<file path="config.mk">
export PLATFORM = ihp-sg13g2
export DESIGN_NAME = cmul_arbiter
export DESIGN_NICKNAME = d
export VERILOG_FILES = /design/src/rtl/cmul_arbiter.sv
export SDC_FILE = /design/constraint.sdc
export NUM_CORES = 1
export LEC_CHECK = 0
export BUFFER_PORTS_ARGS = -buffer_cell sg13g2_buf_2
export CAP_MARGIN = 20
export CORE_MARGIN = 17
export CORE_UTILIZATION = 38
export CTS_BUF_LIST = sg13g2_buf_8
export DETAILED_ROUTE_END_ITERATION = 7
export GPL_ROUTABILITY_DRIVEN = 0
export GPL_TIMING_DRIVEN = 0
export PLACE_DENSITY_LB_ADDON = 0.2
export SYNTH_ARGS = -nofsm -noshare
export SYNTH_HDL_FRONTEND = slang
export SYNTH_SLANG_ARGS = --single-unit
</file>
<file path="constraint.sdc">
create_clock -name clk -period 1.1 [get_ports clk]
set_input_delay 0.22 -clock clk [delete_from_list [all_inputs] [get_ports clk]]
set_output_delay 0.22 -clock clk [all_outputs]
set_load 0.01 [all_outputs]
</file>
<file path="src/rtl/cmul_arbiter.sv">
// cmul_arbiter
// Two-requester arbiter and sequencer in front of a single comp_mul
// complex multiplier. Each cycle at most one operand pair is accepted,
// registered onto the multiplier inputs, and tagged with its requester id.
// The tag travels down a MUL_LAT+1 deep pipeline that lines up with the
// multiplier latency. When the tag reaches the head, the product is routed
// back to the requester that issued it.
//
// Build option: CMUL_ARB_RR_EN
//   defined     -> round-robin arbitration with a 1-bit last-grant pointer
//   not defined -> fixed priority, requester 0 always wins a tie
//
// Handshake: a request transfers on a rising edge where reqN_valid and
// reqN_ready are both high. Ready is a pure function of the two valids,
// the arbitration pointer and reset, and never looks at downstream state.
// Responses are one-cycle strobes with no backpressure.
module cmul_arbiter #(
    parameter int MUL_LAT = 2  // comp_mul latency, legal range 1..8
) (
    input  logic               clk,
    input  logic               rst,

    // requester 0
    input  logic               req0_valid,
    output logic               req0_ready,
    input  logic signed [7:0]  req0_ar,
    input  logic signed [7:0]  req0_ai,
    input  logic signed [7:0]  req0_br,
    input  logic signed [7:0]  req0_bi,

    // requester 1
    input  logic               req1_valid,
    output logic               req1_ready,
    input  logic signed [7:0]  req1_ar,
    input  logic signed [7:0]  req1_ai,
    input  logic signed [7:0]  req1_br,
    input  logic signed [7:0]  req1_bi,

    // comp_mul side
    output logic               mul_en,
    output logic signed [7:0]  mul_ar,
    output logic signed [7:0]  mul_ai,
    output logic signed [7:0]  mul_br,
    output logic signed [7:0]  mul_bi,
    input  logic signed [16:0] mul_or,
    input  logic signed [16:0] mul_oi,

    // responses
    output logic               rsp0_valid,
    output logic signed [16:0] rsp0_r,
    output logic signed [16:0] rsp0_i,
    output logic               rsp1_valid,
    output logic signed [16:0] rsp1_r,
    output logic signed [16:0] rsp1_i,

    output logic               idle
);

    // Stage 0 is loaded on the accept edge; stage MUL_LAT is the head and
    // is valid in the same cycle the multiplier presents that product.
    localparam int TAG_N = MUL_LAT + 1;

    // ------------------------------------------------------------------
    // Declarations
    // ------------------------------------------------------------------
    logic                grant0;
    logic                grant1;
    logic                xfer;
    logic                xfer_id;

    logic [TAG_N-1:0]    tag_vld_q;
    logic [TAG_N-1:0]    tag_vld_d;
    logic [TAG_N-1:0]    tag_id_q;
    logic [TAG_N-1:0]    tag_id_d;
    logic                head_vld;
    logic                head_id;

    logic                mul_en_q;
    logic                mul_en_d;
    logic signed [7:0]   mul_ar_q;
    logic signed [7:0]   mul_ar_d;
    logic signed [7:0]   mul_ai_q;
    logic signed [7:0]   mul_ai_d;
    logic signed [7:0]   mul_br_q;
    logic signed [7:0]   mul_br_d;
    logic signed [7:0]   mul_bi_q;
    logic signed [7:0]   mul_bi_d;

    logic                rsp0_valid_q;
    logic                rsp0_valid_d;
    logic signed [16:0]  rsp0_r_q;
    logic signed [16:0]  rsp0_r_d;
    logic signed [16:0]  rsp0_i_q;
    logic signed [16:0]  rsp0_i_d;
    logic                rsp1_valid_q;
    logic                rsp1_valid_d;
    logic signed [16:0]  rsp1_r_q;
    logic signed [16:0]  rsp1_r_d;
    logic signed [16:0]  rsp1_i_q;
    logic signed [16:0]  rsp1_i_d;

`ifdef CMUL_ARB_RR_EN
    // Id of the most recent grant; the other requester wins the next tie.
    logic                last_q;
    logic                last_d;
`endif

    // ------------------------------------------------------------------
    // Arbitration
    // ------------------------------------------------------------------
    // Combinational grant; nothing is granted while reset is asserted.
    always_comb begin
        grant0 = 1'b0;
        grant1 = 1'b0;
        if (!rst) begin
`ifdef CMUL_ARB_RR_EN
            if (req0_valid && req1_valid) begin
                // Tie: grant whichever requester did not go last.
                grant0 = last_q;
                grant1 = ~last_q;
            end else begin
                grant0 = req0_valid;
                grant1 = req1_valid;
            end
`else
            // Fixed priority: requester 1 only wins when 0 is not asking.
            grant0 = req0_valid;
            grant1 = req1_valid & ~req0_valid;
`endif
        end
    end

    assign req0_ready = grant0;
    assign req1_ready = grant1;
    assign xfer       = grant0 | grant1;
    assign xfer_id    = grant1;

`ifdef CMUL_ARB_RR_EN
    // Pointer follows the granted id on every transfer.
    always_comb begin
        last_d = last_q;
        if (xfer) begin
            last_d = xfer_id;
        end
    end
`endif

    // ------------------------------------------------------------------
    // Tag pipeline
    // ------------------------------------------------------------------
    // Shift tags toward the head; an idle cycle inserts an invalid bubble.
    always_comb begin
        tag_vld_d = {tag_vld_q[TAG_N-2:0], xfer};
        tag_id_d  = {tag_id_q[TAG_N-2:0], xfer & xfer_id};
    end

    assign head_vld = tag_vld_q[TAG_N-1];
    assign head_id  = tag_id_q[TAG_N-1];

    // ------------------------------------------------------------------
    // Multiplier issue
    // ------------------------------------------------------------------
    // Load the granted operands; hold the last operands on idle cycles.
    always_comb begin
        mul_en_d = xfer;
        mul_ar_d = mul_ar_q;
        mul_ai_d = mul_ai_q;
        mul_br_d = mul_br_q;
        mul_bi_d = mul_bi_q;
        if (xfer) begin
            if (xfer_id) begin
                mul_ar_d = req1_ar;
                mul_ai_d = req1_ai;
                mul_br_d = req1_br;
                mul_bi_d = req1_bi;
            end else begin
                mul_ar_d = req0_ar;
                mul_ai_d = req0_ai;
                mul_br_d = req0_br;
                mul_bi_d = req0_bi;
            end
        end
    end

    // ------------------------------------------------------------------
    // Response capture
    // ------------------------------------------------------------------
    // Route the head product to its owner; the other side keeps its data.
    always_comb begin
        rsp0_valid_d = head_vld & ~head_id;
        rsp1_valid_d = head_vld & head_id;
        rsp0_r_d     = rsp0_r_q;
        rsp0_i_d     = rsp0_i_q;
        rsp1_r_d     = rsp1_r_q;
        rsp1_i_d     = rsp1_i_q;
        if (rsp0_valid_d) begin
            rsp0_r_d = mul_or;
            rsp0_i_d = mul_oi;
        end
        if (rsp1_valid_d) begin
            rsp1_r_d = mul_or;
            rsp1_i_d = mul_oi;
        end
    end

    // ------------------------------------------------------------------
    // State registers
    // ------------------------------------------------------------------
    // All state, with synchronous reset discarding every in-flight tag.
    always_ff @(posedge clk) begin
        if (rst) begin
            tag_vld_q    <= '0;
            tag_id_q     <= '0;
            mul_en_q     <= 1'b0;
            mul_ar_q     <= '0;
            mul_ai_q     <= '0;
            mul_br_q     <= '0;
            mul_bi_q     <= '0;
            rsp0_valid_q <= 1'b0;
            rsp0_r_q     <= '0;
            rsp0_i_q     <= '0;
            rsp1_valid_q <= 1'b0;
            rsp1_r_q     <= '0;
            rsp1_i_q     <= '0;
`ifdef CMUL_ARB_RR_EN
            last_q       <= 1'b1;
`endif
        end else begin
            tag_vld_q    <= tag_vld_d;
            tag_id_q     <= tag_id_d;
            mul_en_q     <= mul_en_d;
            mul_ar_q     <= mul_ar_d;
            mul_ai_q     <= mul_ai_d;
            mul_br_q     <= mul_br_d;
            mul_bi_q     <= mul_bi_d;
            rsp0_valid_q <= rsp0_valid_d;
            rsp0_r_q     <= rsp0_r_d;
            rsp0_i_q     <= rsp0_i_d;
            rsp1_valid_q <= rsp1_valid_d;
            rsp1_r_q     <= rsp1_r_d;
            rsp1_i_q     <= rsp1_i_d;
`ifdef CMUL_ARB_RR_EN
            last_q       <= last_d;
`endif
        end
    end

    // ------------------------------------------------------------------
    // Outputs
    // ------------------------------------------------------------------
    assign mul_en     = mul_en_q;
    assign mul_ar     = mul_ar_q;
    assign mul_ai     = mul_ai_q;
    assign mul_br     = mul_br_q;
    assign mul_bi     = mul_bi_q;

    assign rsp0_valid = rsp0_valid_q;
    assign rsp0_r     = rsp0_r_q;
    assign rsp0_i     = rsp0_i_q;
    assign rsp1_valid = rsp1_valid_q;
    assign rsp1_r     = rsp1_r_q;
    assign rsp1_i     = rsp1_i_q;

    // Idle once nothing is in the tag pipeline and no strobe is showing.
    assign idle = ~(|tag_vld_q) & ~rsp0_valid_q & ~rsp1_valid_q;

endmodule

</file>
[Word-level counts from Yosys, hierarchy flattened]
Index checks and enable logic that the tools add are counted.
Word-level totals
  flip-flop bits (word level): 109
  bits of input ports: 102
  output and inout port bits: 106
  logic and storage cells: 32
Operators by class
  multiplexer cells: 6
  bitwise logic cells: 12
  reductions and logical operators: 1
Operator list (count)
  2-to-1 mux 8 bit: 4
  AND 1 bit: 6
  NOT 1 bit: 5
  OR reduction 3 bit: 1
  2-to-1 mux 1 bit: 2
  bitwise OR 1 bit: 1

[Longest topological paths before layout]
Gate-level depths: netlist (run 1).
  word-level depth: 5
  depth in mapped cells: 5
  gate-level depth less buffers: 3

[Worst setup path before layout (run 1)]
OpenSTA, ideal clock, no wires.
  path kind: input-to-output
  from: input req0_valid
  to: output req1_ready
  arrival: 0.606 ns
  data required time: 0.880 ns
  path slack: 0.274 ns
  stages: 4
  cell sequence: buf_8 -> buf_8 -> buf_4 -> nor3_1
Between the ends
  cells in the longest elaborated chain, start to end: 3
RTL lines
  start, declared: line 24  | input logic req0_valid,
  NOT 1 bit: line 128  | grant1 = req1_valid & ~req0_valid;
  AND 1 bit: line 128
  2-to-1 mux 1 bit: line 115  | if (!rst) begin
  end, declared: line 33  | output logic req1_ready,
Every way passes these cells.

[Final worst setup path (run 1)]
  from: register tag_id_q[2]
  to: register rsp0_i_q[8], in the netlist rsp0_i[8]
Between the ends
  cells in the longest elaborated chain, start to end: 2
RTL lines
  start, declared: line 73  | logic [TAG_N-1:0] tag_id_q;
  start signal, assigned: line 230  | tag_id_q <= tag_id_d;
  NOT 1 bit: line 190  | rsp0_valid_d = head_vld & ~head_id;
  AND 1 bit: line 190
  end signal, assigned: line 238  | rsp0_i_q <= rsp0_i_d;
  end, declared: line 93  | logic signed [16:0] rsp0_i_q;
Every way passes these cells.
A chain may end at the register's enable or synchronous reset.

==> metrics.cfg, run 1 <==
[status]
status = complete, but fails checks
violations = fanout limit

[global_routing]
grt_pass1_wl_um = 32900
overflow = 0
grt_pass1_vias = 4566
grt_max_degree = 17
track_usage = 0.0812
antenna_found_initial = 0

[logic_synthesis]
ys_types = 21
syn_inst = 500
syn_area_mm2 = 0.00917
yosysWarnings = 1
postSynthAreaPerCell_um2 = 18.3
ys_seq_elements = 108
yosysSeqAreaShare = 0.577
synth_top_area_cell = dfrbpq_1
synth_top_cells_by_area = dfrbpq_1 (58%), nand2_1 (11%), a21oi_1 (6.8%)
yosys.area.top_type_share = 0.577

[sta]
hold_slack_ns = 0.131
slew_violations = 0
min_period_ns = 1.02
worstMarginPinSlew_ns = 0.238
rsz0062_at_grt = false
skew_ns = 0.00218
fin_crit_sh = 0.923
drv_fanout = 1
clock.fmax_mhz = 985
hold_viol = 0
setup_viol = 0
fin_ws_ns = 0.0845
relSlewSlack = 0.905
setup-tns-final_ns = 0

[detailed_routing]
drtIter0Drc = 185
routed_wirelength_um = 21800
vias = 4260
vias_per_cell = 4.92
ant_nets = 0
first_pass_iters = 4
wl_per_cell_um = 25.2
drc = 0

[power_and_ir_drop]
leakage_nw = 753
vdd_ir_drop_max_mv = 9.21
power_mw = 8.26
power_density_mw_per_mm2 = 659

[die]
die_w_um = 189
tap_cells = 0
coreArea_mm2 = 0.0234
start_util = 0.391
dieArea_mm2 = 0.0359
row_count = 40
fp.dieH_um = 189
ioPinCount = 208

[cells_and_area]
drive_gt1_frac = 0.299
final_area_mm2 = 0.0125
instances_no_fill = 866
syn_to_final_growth_pct = 36.6
final_core_util = 0.535
diodes = 0
nets = 966

[clock_network]
path_clk_slew_ns = 0.03
cts_setup_buffers = 0
cts_max_path_buffers = 2
cts_buffers = 17
postCtsHoldBufs = 0
insertion_delay_ns = 0.23
clock_sinks = 108
htreeDepth = 4
cts_root_buffer = buf_8
cts_tree = done

[worst_setup_path]
critPathCaptureType = flip-flop
worstPathMaxFanout = 8
cp.required_ns = 1.19
critPathArrivalTime_ns = 1.11
worst-setup-path-type = reg -> reg
start_kind = flip-flop

[placed_design]
hpwl_um = 18500
port-buffer-count = 204
placed_cell_area_mm2 = 0.0120
dp_slack_ns = -0.228
dp.cells = 844

[run]
max_cap_viol_count = 0

[hold_path]
hp-class = in -> reg

==> Yosys cell counts (all sizes together) <==
cell type	number
nand2	137
nor4	1
tiehi	1
nor2b	5
dfrbpq	108
buf	39
and2	2
a21oi	69
nor3	4
inv	4
nand2b	33
nor2	33
mux2	32
o21ai	32
==> flip-flops by register name, summed over array words and instances (netlist names) <==
register    flops
rsp0_i         17
rsp0_r         17
rsp1_i         17
rsp1_r         17
mul_ai          8
mul_ar          8
mul_bi          8
mul_br          8
tag_id_q        3
tag_vld_q       3
rsp0_valid      1
rsp1_valid      1
==> cell families after synthesis <==
family,after synthesis,share of synthesized area
buf+inv,43,0.0787
flops,108,0.577
simple gates,215,0.180
compound gates,101,0.0999
other cells,1,0.000791
mux,32,0.0639
==> final cells by class <==
| cell class | instances | area (um^2) |
|---|---|---|
| Fill cell | 1353 | 10900 |
| Timing Repair Buffer | 238 | 2140 |
| Clock buffer | 17 | 401 |
| Buffer | 39 | 709 |
| Clock inverter | 4 | 21.8 |
| Sequential cell | 108 | 5290 |
| Multi-Input combinational cell | 348 | 3160 |
| Inverter | 4 | 21.8 |
| Tie cell | 108 | 784 |
==> cells in the final DEF (no fill, tap or decap), types with 2 or more instances in the layout <==
master	Yosys	layout
buf_8	14	34
inv_1	4	8
dfrbpq_1	108	108
tiehi	1	108
mux2_1	29	29
buf_2	4	211
buf_4	4	4
mux2_2	3	3
buf_16	4	4
nand2_1	136	136
o21ai_1	32	32
nand2b_1	33	33
and2_1	2	2
nor3_1	4	3
nor2_1	33	33
nor2b_1	4	4
buf_1	13	41
a21oi_1	69	69
==> metal layers <==
metal   global-route usage  wire length (um)  up-vias
Metal1                   -                 -     2340
Metal2               0.202             11600     1872
Metal3               0.130              9810       42
Metal4                   0               375        6
Metal5                   0                 8        -
==> worst max-delay path, stage by stage (launching register included) <==
cell      delay [ns]
dfrbpq_1        0.24
nand2b_1        0.12
buf_8           0.10
buf_8           0.07
buf_1           0.17
nand2_1         0.09
a21oi_1         0.09
==> path summary, 6_finish.rpt <==
check                         startpoint                       to  slack [ns]  depth (start not counted)
setup / recovery  tag_id_q[2]$_SDFF_PP0_   rsp0_i[8]$_SDFFE_PP0P_        0.08                          6
hold / removal                       rst  rsp1_i[16]$_SDFFE_PP0P_        0.13                          2
setup reg to reg  tag_id_q[2]$_SDFF_PP0_   rsp0_i[8]$_SDFFE_PP0P_        0.08                          6
hold reg to reg   tag_id_q[1]$_SDFF_PP0_   tag_id_q[2]$_SDFF_PP0_        0.26                          1
==> power breakdown <==
part	switching, mW	total, mW	internal [mW]
logic	0.332	0.704	0.372
registers	0.0470	5.50	5.46
clock network	0.914	2.05	1.14
==> what timing repair did <==
| item | CTS | global route |
|---|---|---|
| hold endpoints to repair | 0 | 0 |
| gates resized for setup | 9 | 4 |
| pin swaps | 0 | 0 |
| setup endpoints to repair | 2 | 3 |
No activity file was read; power rests on OpenSTA's default activity.
==> run 2: changes to the inputs <==
Settings changed: CELL_PAD_IN_SITES_DETAIL_PLACEMENT from default to 1, CELL_PAD_IN_SITES_GLOBAL_PLACEMENT from default to 1, CTS_BUF_LIST sg13g2_buf_8 to default, TNS_END_PERCENT from default to 100.
==> metrics.cfg, run 2 (synthesis results as in run 1) <==
[status]
status = complete, but fails checks  ; unchanged
violations = fanout limit  ; unchanged

[worst_setup_path]
critPathArrivalTime_ns = 0.85  ; was 1.11 ns
critPathMaxStageDelay_ns = 0.19  ; was 0.24 ns
worstPathMaxFanout = 2  ; was 8
critPathCaptureType = output pin  ; was flip-flop
cp_slowest_cell = dfrbpq_2  ; was dfrbpq_1
worst-setup-path-type = reg -> out  ; was reg -> reg
startpoint = tag_vld_q[1]$_SDFF_PP0_  ; was tag_id_q[2]$_SDFF_PP0_
start_kind = flip-flop  ; unchanged
cp.required_ns = 0.88  ; was 1.19 ns
r2r-start = tag_vld_q[2]$_SDFF_PP0_  ; was tag_id_q[2]$_SDFF_PP0_
critPathCapture = idle  ; was rsp0_i[8]$_SDFFE_PP0P_
path_cells = nor4_2, and2_1, buf_2  ; was nand2b_1, buf_8, buf_8, buf_1, nand2_1, a21oi_1
rr_worst_depth = 6  ; unchanged
r2r_slack_ns = 0.05  ; was 0.08 ns
r2r-end = rsp0_i[10]$_SDFFE_PP0P_  ; was rsp0_i[8]$_SDFFE_PP0P_

[die]
start_util = 0.391  ; unchanged
row_count = 40  ; unchanged
fp.dieH_um = 189  ; unchanged
ioPinCount = 208  ; unchanged
die_w_um = 189  ; unchanged
coreArea_mm2 = 0.0234  ; unchanged
dieArea_mm2 = 0.0359  ; unchanged
tap_cells = 0  ; unchanged

[sta]
relSlewSlack = 0.903  ; was 0.905
hold_viol = 0  ; unchanged
skew_ns = 0.00508  ; was 0.00218 ns
min_period_ns = 1.07  ; was 1.02 ns
slew_violations = 0  ; unchanged
rsz0062_at_grt = true  ; was false
clock.fmax_mhz = 933  ; was 985 MHz
setup_viol = 0  ; unchanged
drv_fanout = 1  ; unchanged
fin_crit_sh = 0.974  ; was 0.923
worstMarginPinSlew_ns = 0.243  ; was 0.238 ns

[clock_network]
htreeDepth = 4  ; unchanged
clock_sinks = 108  ; unchanged
cts_root_buffer = buf_8  ; unchanged
postCtsHoldBufs = 0  ; unchanged
insertion_delay_ns = 0.29  ; was 0.23 ns
path_clk_slew_ns = 0.03  ; about the same
cts_setup_buffers = 0  ; unchanged
cts_tree = done  ; unchanged
cts_max_path_buffers = 2  ; unchanged
cts_buffers = 17  ; unchanged

[cells_and_area]
diodes = 0  ; unchanged
syn_to_final_growth_pct = 40.5  ; was 36.6%
instances_no_fill = 866  ; unchanged
drive_gt1_frac = 0.307  ; was 0.299
nets = 966  ; unchanged
layout_common_cells = buf_2 (215), nand2_1 (136), tiehi (108)  ; was buf_2 (211), nand2_1 (136), dfrbpq_1 (108), tiehi (108), a21oi_1 (69)
final_common_cell = buf_2  ; unchanged

[global_routing]
antenna_found_initial = 0  ; unchanged
grt_pass1_vias = 4823  ; was 4566
grt_pass1_wl_um = 35400  ; was 32900 um
grt_max_degree = 17  ; unchanged
track_usage = 0.0879  ; was 0.0812
overflow = 0  ; unchanged

[hold_path]
hold_depth = 2  ; unchanged
hp-class = in -> reg  ; unchanged

[power_and_ir_drop]
leakage_nw = 662  ; was 753 nW
power_density_mw_per_mm2 = 738  ; was 659 mW/mm^2
power_mw = 9.51  ; was 8.26 mW
vdd_ir_drop_max_mv = 10.4  ; was 9.21 mV

[detailed_routing]
drtIter0Drc = 171  ; was 185
ant_nets = 0  ; unchanged
vias_per_cell = 4.94  ; was 4.92
vias = 4276  ; was 4260
routed_wirelength_um = 23700  ; was 21800 um
drc = 0  ; unchanged
wl_per_cell_um = 27.4  ; was 25.2 um
first_pass_iters = 4  ; unchanged

[run]
max_cap_viol_count = 0  ; unchanged

[placed_design]
port-buffer-count = 204  ; unchanged
hpwl_um = 20000  ; was 18500 um
dp.cells = 845  ; was 844

==> run 2: area by class of cell <==
cell class                      instances  area, um^2
Inverter                                4        21.8
Clock buffer                           17         749
Tie cell                              108         784
Fill cell                            1602       10500
Clock inverter                          4        21.8
Timing Repair Buffer                  238        2140
Multi-Input combinational cell        348        3170
Sequential cell                       108        5290
Buffer                                 39         709
==> run 2: how the worst min path moves through the flow <==
| stage | startpoint | end |
|---|---|---|
| finish | rst | rsp1_r[16]$_SDFFE_PP0P_ |
| global route | rst | rsp1_r[16]$_SDFFE_PP0P_ |
| CTS | rst | rsp1_r[16]$_SDFFE_PP0P_ |
| detailed placement | tag_id_q[1]$_SDFF_PP0_ | tag_id_q[2]$_SDFF_PP0_ |
| global placement | tag_id_q[1]$_SDFF_PP0_ | tag_id_q[2]$_SDFF_PP0_ |
| floorplan | tag_id_q[0]$_SDFF_PP0_ | tag_id_q[1]$_SDFF_PP0_ |
==> run 2: power breakdown <==
part           switching, mW  internal (mW)
logic                  0.342          0.371
registers             0.0496           5.46
clock network           1.10           2.19
total                   1.49           8.02
==> run 2: repair_timing <==
item                       4_1_cts  5_1_grt
pin swaps                        2        0
setup endpoints to repair        3       22
cloned                           0        0
resized for setup               10        9
==> run 2: critical path, delay by kind of cell, from the launching register on <==
family	cells	cell delay, ns
buffers and inverters	1	0.10
DFF	1	0.19
and+or+nand+nor	2	0.27
==> run 2: per-stage QoR <==
stage          utilization  cell area (um^2)  TNS, ns  setup WS [ns]  hold slack [ns]
2_1_floorplan            -              9950        0          0.274            0.246
3_3_place_gp         0.503             11800        0          0.107            0.250
3_5_place_dp         0.514             12000    -2.10         -0.236            0.255
4_1_cts              0.549             12900        0        0.00121           0.0532
5_1_grt              0.550             12900  -0.0189        -0.0189           0.0494
6_report             0.550             12900        0         0.0286           0.0682
==> run 2: per-layer routing <==
| metal | vias up | track usage | routed length [um] |
|---|---|---|---|
| Metal4 | 0 | 0.00248 | 351 |
| Metal3 | 31 | 0.136 | 10100 |
| Metal5 | - | 0 | 0 |
| Metal2 | 1909 | 0.224 | 13200 |
| Metal1 | 2336 | - | - |
==> run 3: changes to the inputs <==
==> constraint.sdc (replaced) <==
create_clock -name clk -period 1.1 [get_ports clk]
set_input_delay 0.055 -clock clk [delete_from_list [all_inputs] [get_ports clk]]
set_output_delay 0.055 -clock clk [all_outputs]
set_load 0.01 [all_outputs]
==> metrics.cfg, run 3 (synthesis results as in run 1) <==
[status]
status = complete, but fails checks  ; unchanged
violations = fanout limit  ; unchanged

[die]
row_count = 40  ; unchanged
fp.dieH_um = 189  ; unchanged
coreArea_mm2 = 0.0234  ; unchanged
tap_cells = 0  ; unchanged
ioPinCount = 208  ; unchanged
die_w_um = 189  ; unchanged
dieArea_mm2 = 0.0359  ; unchanged
start_util = 0.391  ; unchanged

[sta]
skew_ns = 0.00565  ; was 0.00508 ns
fin_ws_ns = 0.0465  ; was 0.0286 ns
setup-tns-final_ns = 0  ; unchanged
fin_crit_sh = 0.958  ; was 0.974
min_period_ns = 1.05  ; was 1.07 ns
hold_viol = 0  ; unchanged
clock.fmax_mhz = 949  ; was 933 MHz
slew_violations = 0  ; unchanged
relSlewSlack = 0.900  ; was 0.903
rsz0062_at_grt = false  ; was true
drv_fanout = 1  ; unchanged
worstMarginPinSlew_ns = 0.251  ; was 0.243 ns
setup_viol = 0  ; unchanged
hold_slack_ns = 0.0208  ; was 0.0682 ns

[cells_and_area]
diodes = 0  ; unchanged
instances_no_fill = 931  ; was 866
drive_gt1_frac = 0.275  ; was 0.307
layout_common_cells = buf_2 (212), nand2_1 (136), dfrbpq_1 (108), tiehi (108), a21oi_1 (69)  ; was buf_2 (215), nand2_1 (136), tiehi (108)
final_common_cell = buf_2  ; unchanged
nets = 1031  ; was 966
syn_to_final_growth_pct = 51.4  ; was 40.5%

[global_routing]
track_usage = 0.0961  ; was 0.0879
grt_pass1_vias = 5105  ; was 4823
grt_pass1_wl_um = 38600  ; was 35400 um
antenna_found_initial = 0  ; unchanged
overflow = 0  ; unchanged
grt_max_degree = 17  ; unchanged

[hold_path]
hp-class = in -> reg  ; unchanged
hold_depth = 3  ; was 2
min-delay-start = rst  ; unchanged
whs_endpoint = rsp1_i[11]$_SDFFE_PP0P_  ; was rsp1_r[16]$_SDFFE_PP0P_

[power_and_ir_drop]
power_density_mw_per_mm2 = 696  ; was 738 mW/mm^2
leakage_nw = 610  ; was 662 nW
vdd_ir_drop_max_mv = 10.4  ; about the same
power_mw = 9.67  ; was 9.51 mW

[worst_setup_path]
worstPathMaxFanout = 8  ; was 2
critPathArrivalTime_ns = 1.21  ; was 0.85 ns
cp_slowest_cell = dfrbpq_1  ; was dfrbpq_2
worst-setup-path-type = reg -> reg  ; was reg -> out
r2r-end = rsp0_i[11]$_SDFFE_PP0P_  ; was rsp0_i[10]$_SDFFE_PP0P_
crit_top_cell = buf_8
path_cells = nand2b_1, buf_8, buf_8, buf_1, nand2_1, a21oi_1  ; was nor4_2, and2_1, buf_2
rr_worst_depth = 6  ; unchanged
start_kind = flip-flop  ; unchanged
cp.required_ns = 1.26  ; was 0.88 ns
critPathMaxStageDelay_ns = 0.24  ; was 0.19 ns
r2r-start = tag_id_q[2]$_SDFF_PP0_  ; was tag_vld_q[2]$_SDFF_PP0_
r2r_slack_ns = 0.05  ; about the same
critPathCaptureType = flip-flop  ; was output pin

[detailed_routing]
vias_per_cell = 4.98  ; was 4.94
ant_nets = 0  ; unchanged
wl_per_cell_um = 27.8  ; was 27.4 um
drtIter0Drc = 201  ; was 171
drc = 0  ; unchanged
routed_wirelength_um = 25900  ; was 23700 um
first_pass_iters = 4  ; unchanged
vias = 4633  ; was 4276

[placed_design]
dp.cells = 845  ; unchanged
hpwl_um = 20000  ; unchanged
dp_slack_ns = 0.0581  ; was -0.236 ns
port-buffer-count = 204  ; unchanged

[run]
max_cap_viol_count = 0  ; unchanged

[clock_network]
cts_tree = done  ; unchanged
insertion_delay_ns = 0.30  ; was 0.29 ns
htreeDepth = 4  ; unchanged
cts_buffers = 17  ; unchanged
cts_max_path_buffers = 2  ; unchanged
clock_sinks = 108  ; unchanged
cts_setup_buffers = 0  ; unchanged
path_clk_slew_ns = 0.03  ; about the same
cts_root_buffer = buf_8  ; unchanged

run 3: cell count changes in the layout (fill, tap and decap cells not counted), sizes merged:
cell,previous run,this run
dlygate4sd3,0,65
run 3: timing repair:
| item | in CTS | in global routing |
|---|---|---|
| setup endpoints to repair | 0 | 6 |
| endpoints found under the hold margin | 98 | 0 |
| hold buffers | 65 | 0 |
| resized for setup | 0 | 4 |
run 3: metal layers:
metal   GRT usage  vias up  routed length (um)
Metal1          -     2469                   -
Metal2      0.257     2125               15300
Metal3      0.138       39               10300
Metal4    0.00322        0                 319
Metal5          0        -                   0
run 3: how the worst max path moves through the flow:
stage / start / end / slack [ns] / depth (start not counted)
after floorplan: tag_id_q[2]$_SDFF_PP0_ / rsp1_i[10]$_SDFFE_PP0P_ / 0.38 / 5
after global placement: tag_id_q[2]$_SDFF_PP0_ / rsp1_r[10]$_SDFFE_PP0P_ / 0.27 / 4
after detailed placement: tag_id_q[2]$_SDFF_PP0_ / rsp1_r[12]$_SDFFE_PP0P_ / 0.06 / 6
after CTS: tag_id_q[2]$_SDFF_PP0_ / rsp1_r[12]$_SDFFE_PP0P_ / 0.06 / 6
after global routing: tag_id_q[2]$_SDFF_PP0_ / rsp0_r[10]$_SDFFE_PP0P_ / 0.005 / 6
final: tag_id_q[2]$_SDFF_PP0_ / rsp0_i[11]$_SDFFE_PP0P_ / 0.05 / 6
run 3: worst max-delay path, delay by kind of cell, from the launching register on:
family	cells	cell delay [ns]
buffers and inverters	3	0.35
DFF	1	0.24
and+or+nand+nor	2	0.23
AOI/OAI and AO/OA	1	0.10
run 3: layout make-up:
cell class / count / area, um^2
fillers: 1556 / 9550
repair buffers: 303 / 3170
clock inverters: 4 / 21.8
plain buffers: 39 / 700
clock buffers: 17 / 749
multi-input cells: 348 / 3150
flip-flops and latches: 108 / 5290
inverters: 4 / 21.8
tie cells: 108 / 784
run 3: power by group:
part / switching, mW / internal, mW
Combinational: 0.376 / 0.486
Sequential: 0.0506 / 5.46
Clock: 1.11 / 2.19
run 3: stage by stage:
step	utilization	area [um^2]
after floorplan	-	9950
after global placement	0.503	11800
after detailed placement	0.514	12000
after CTS	0.592	13900
after global routing	0.592	13900
final	0.592	13900
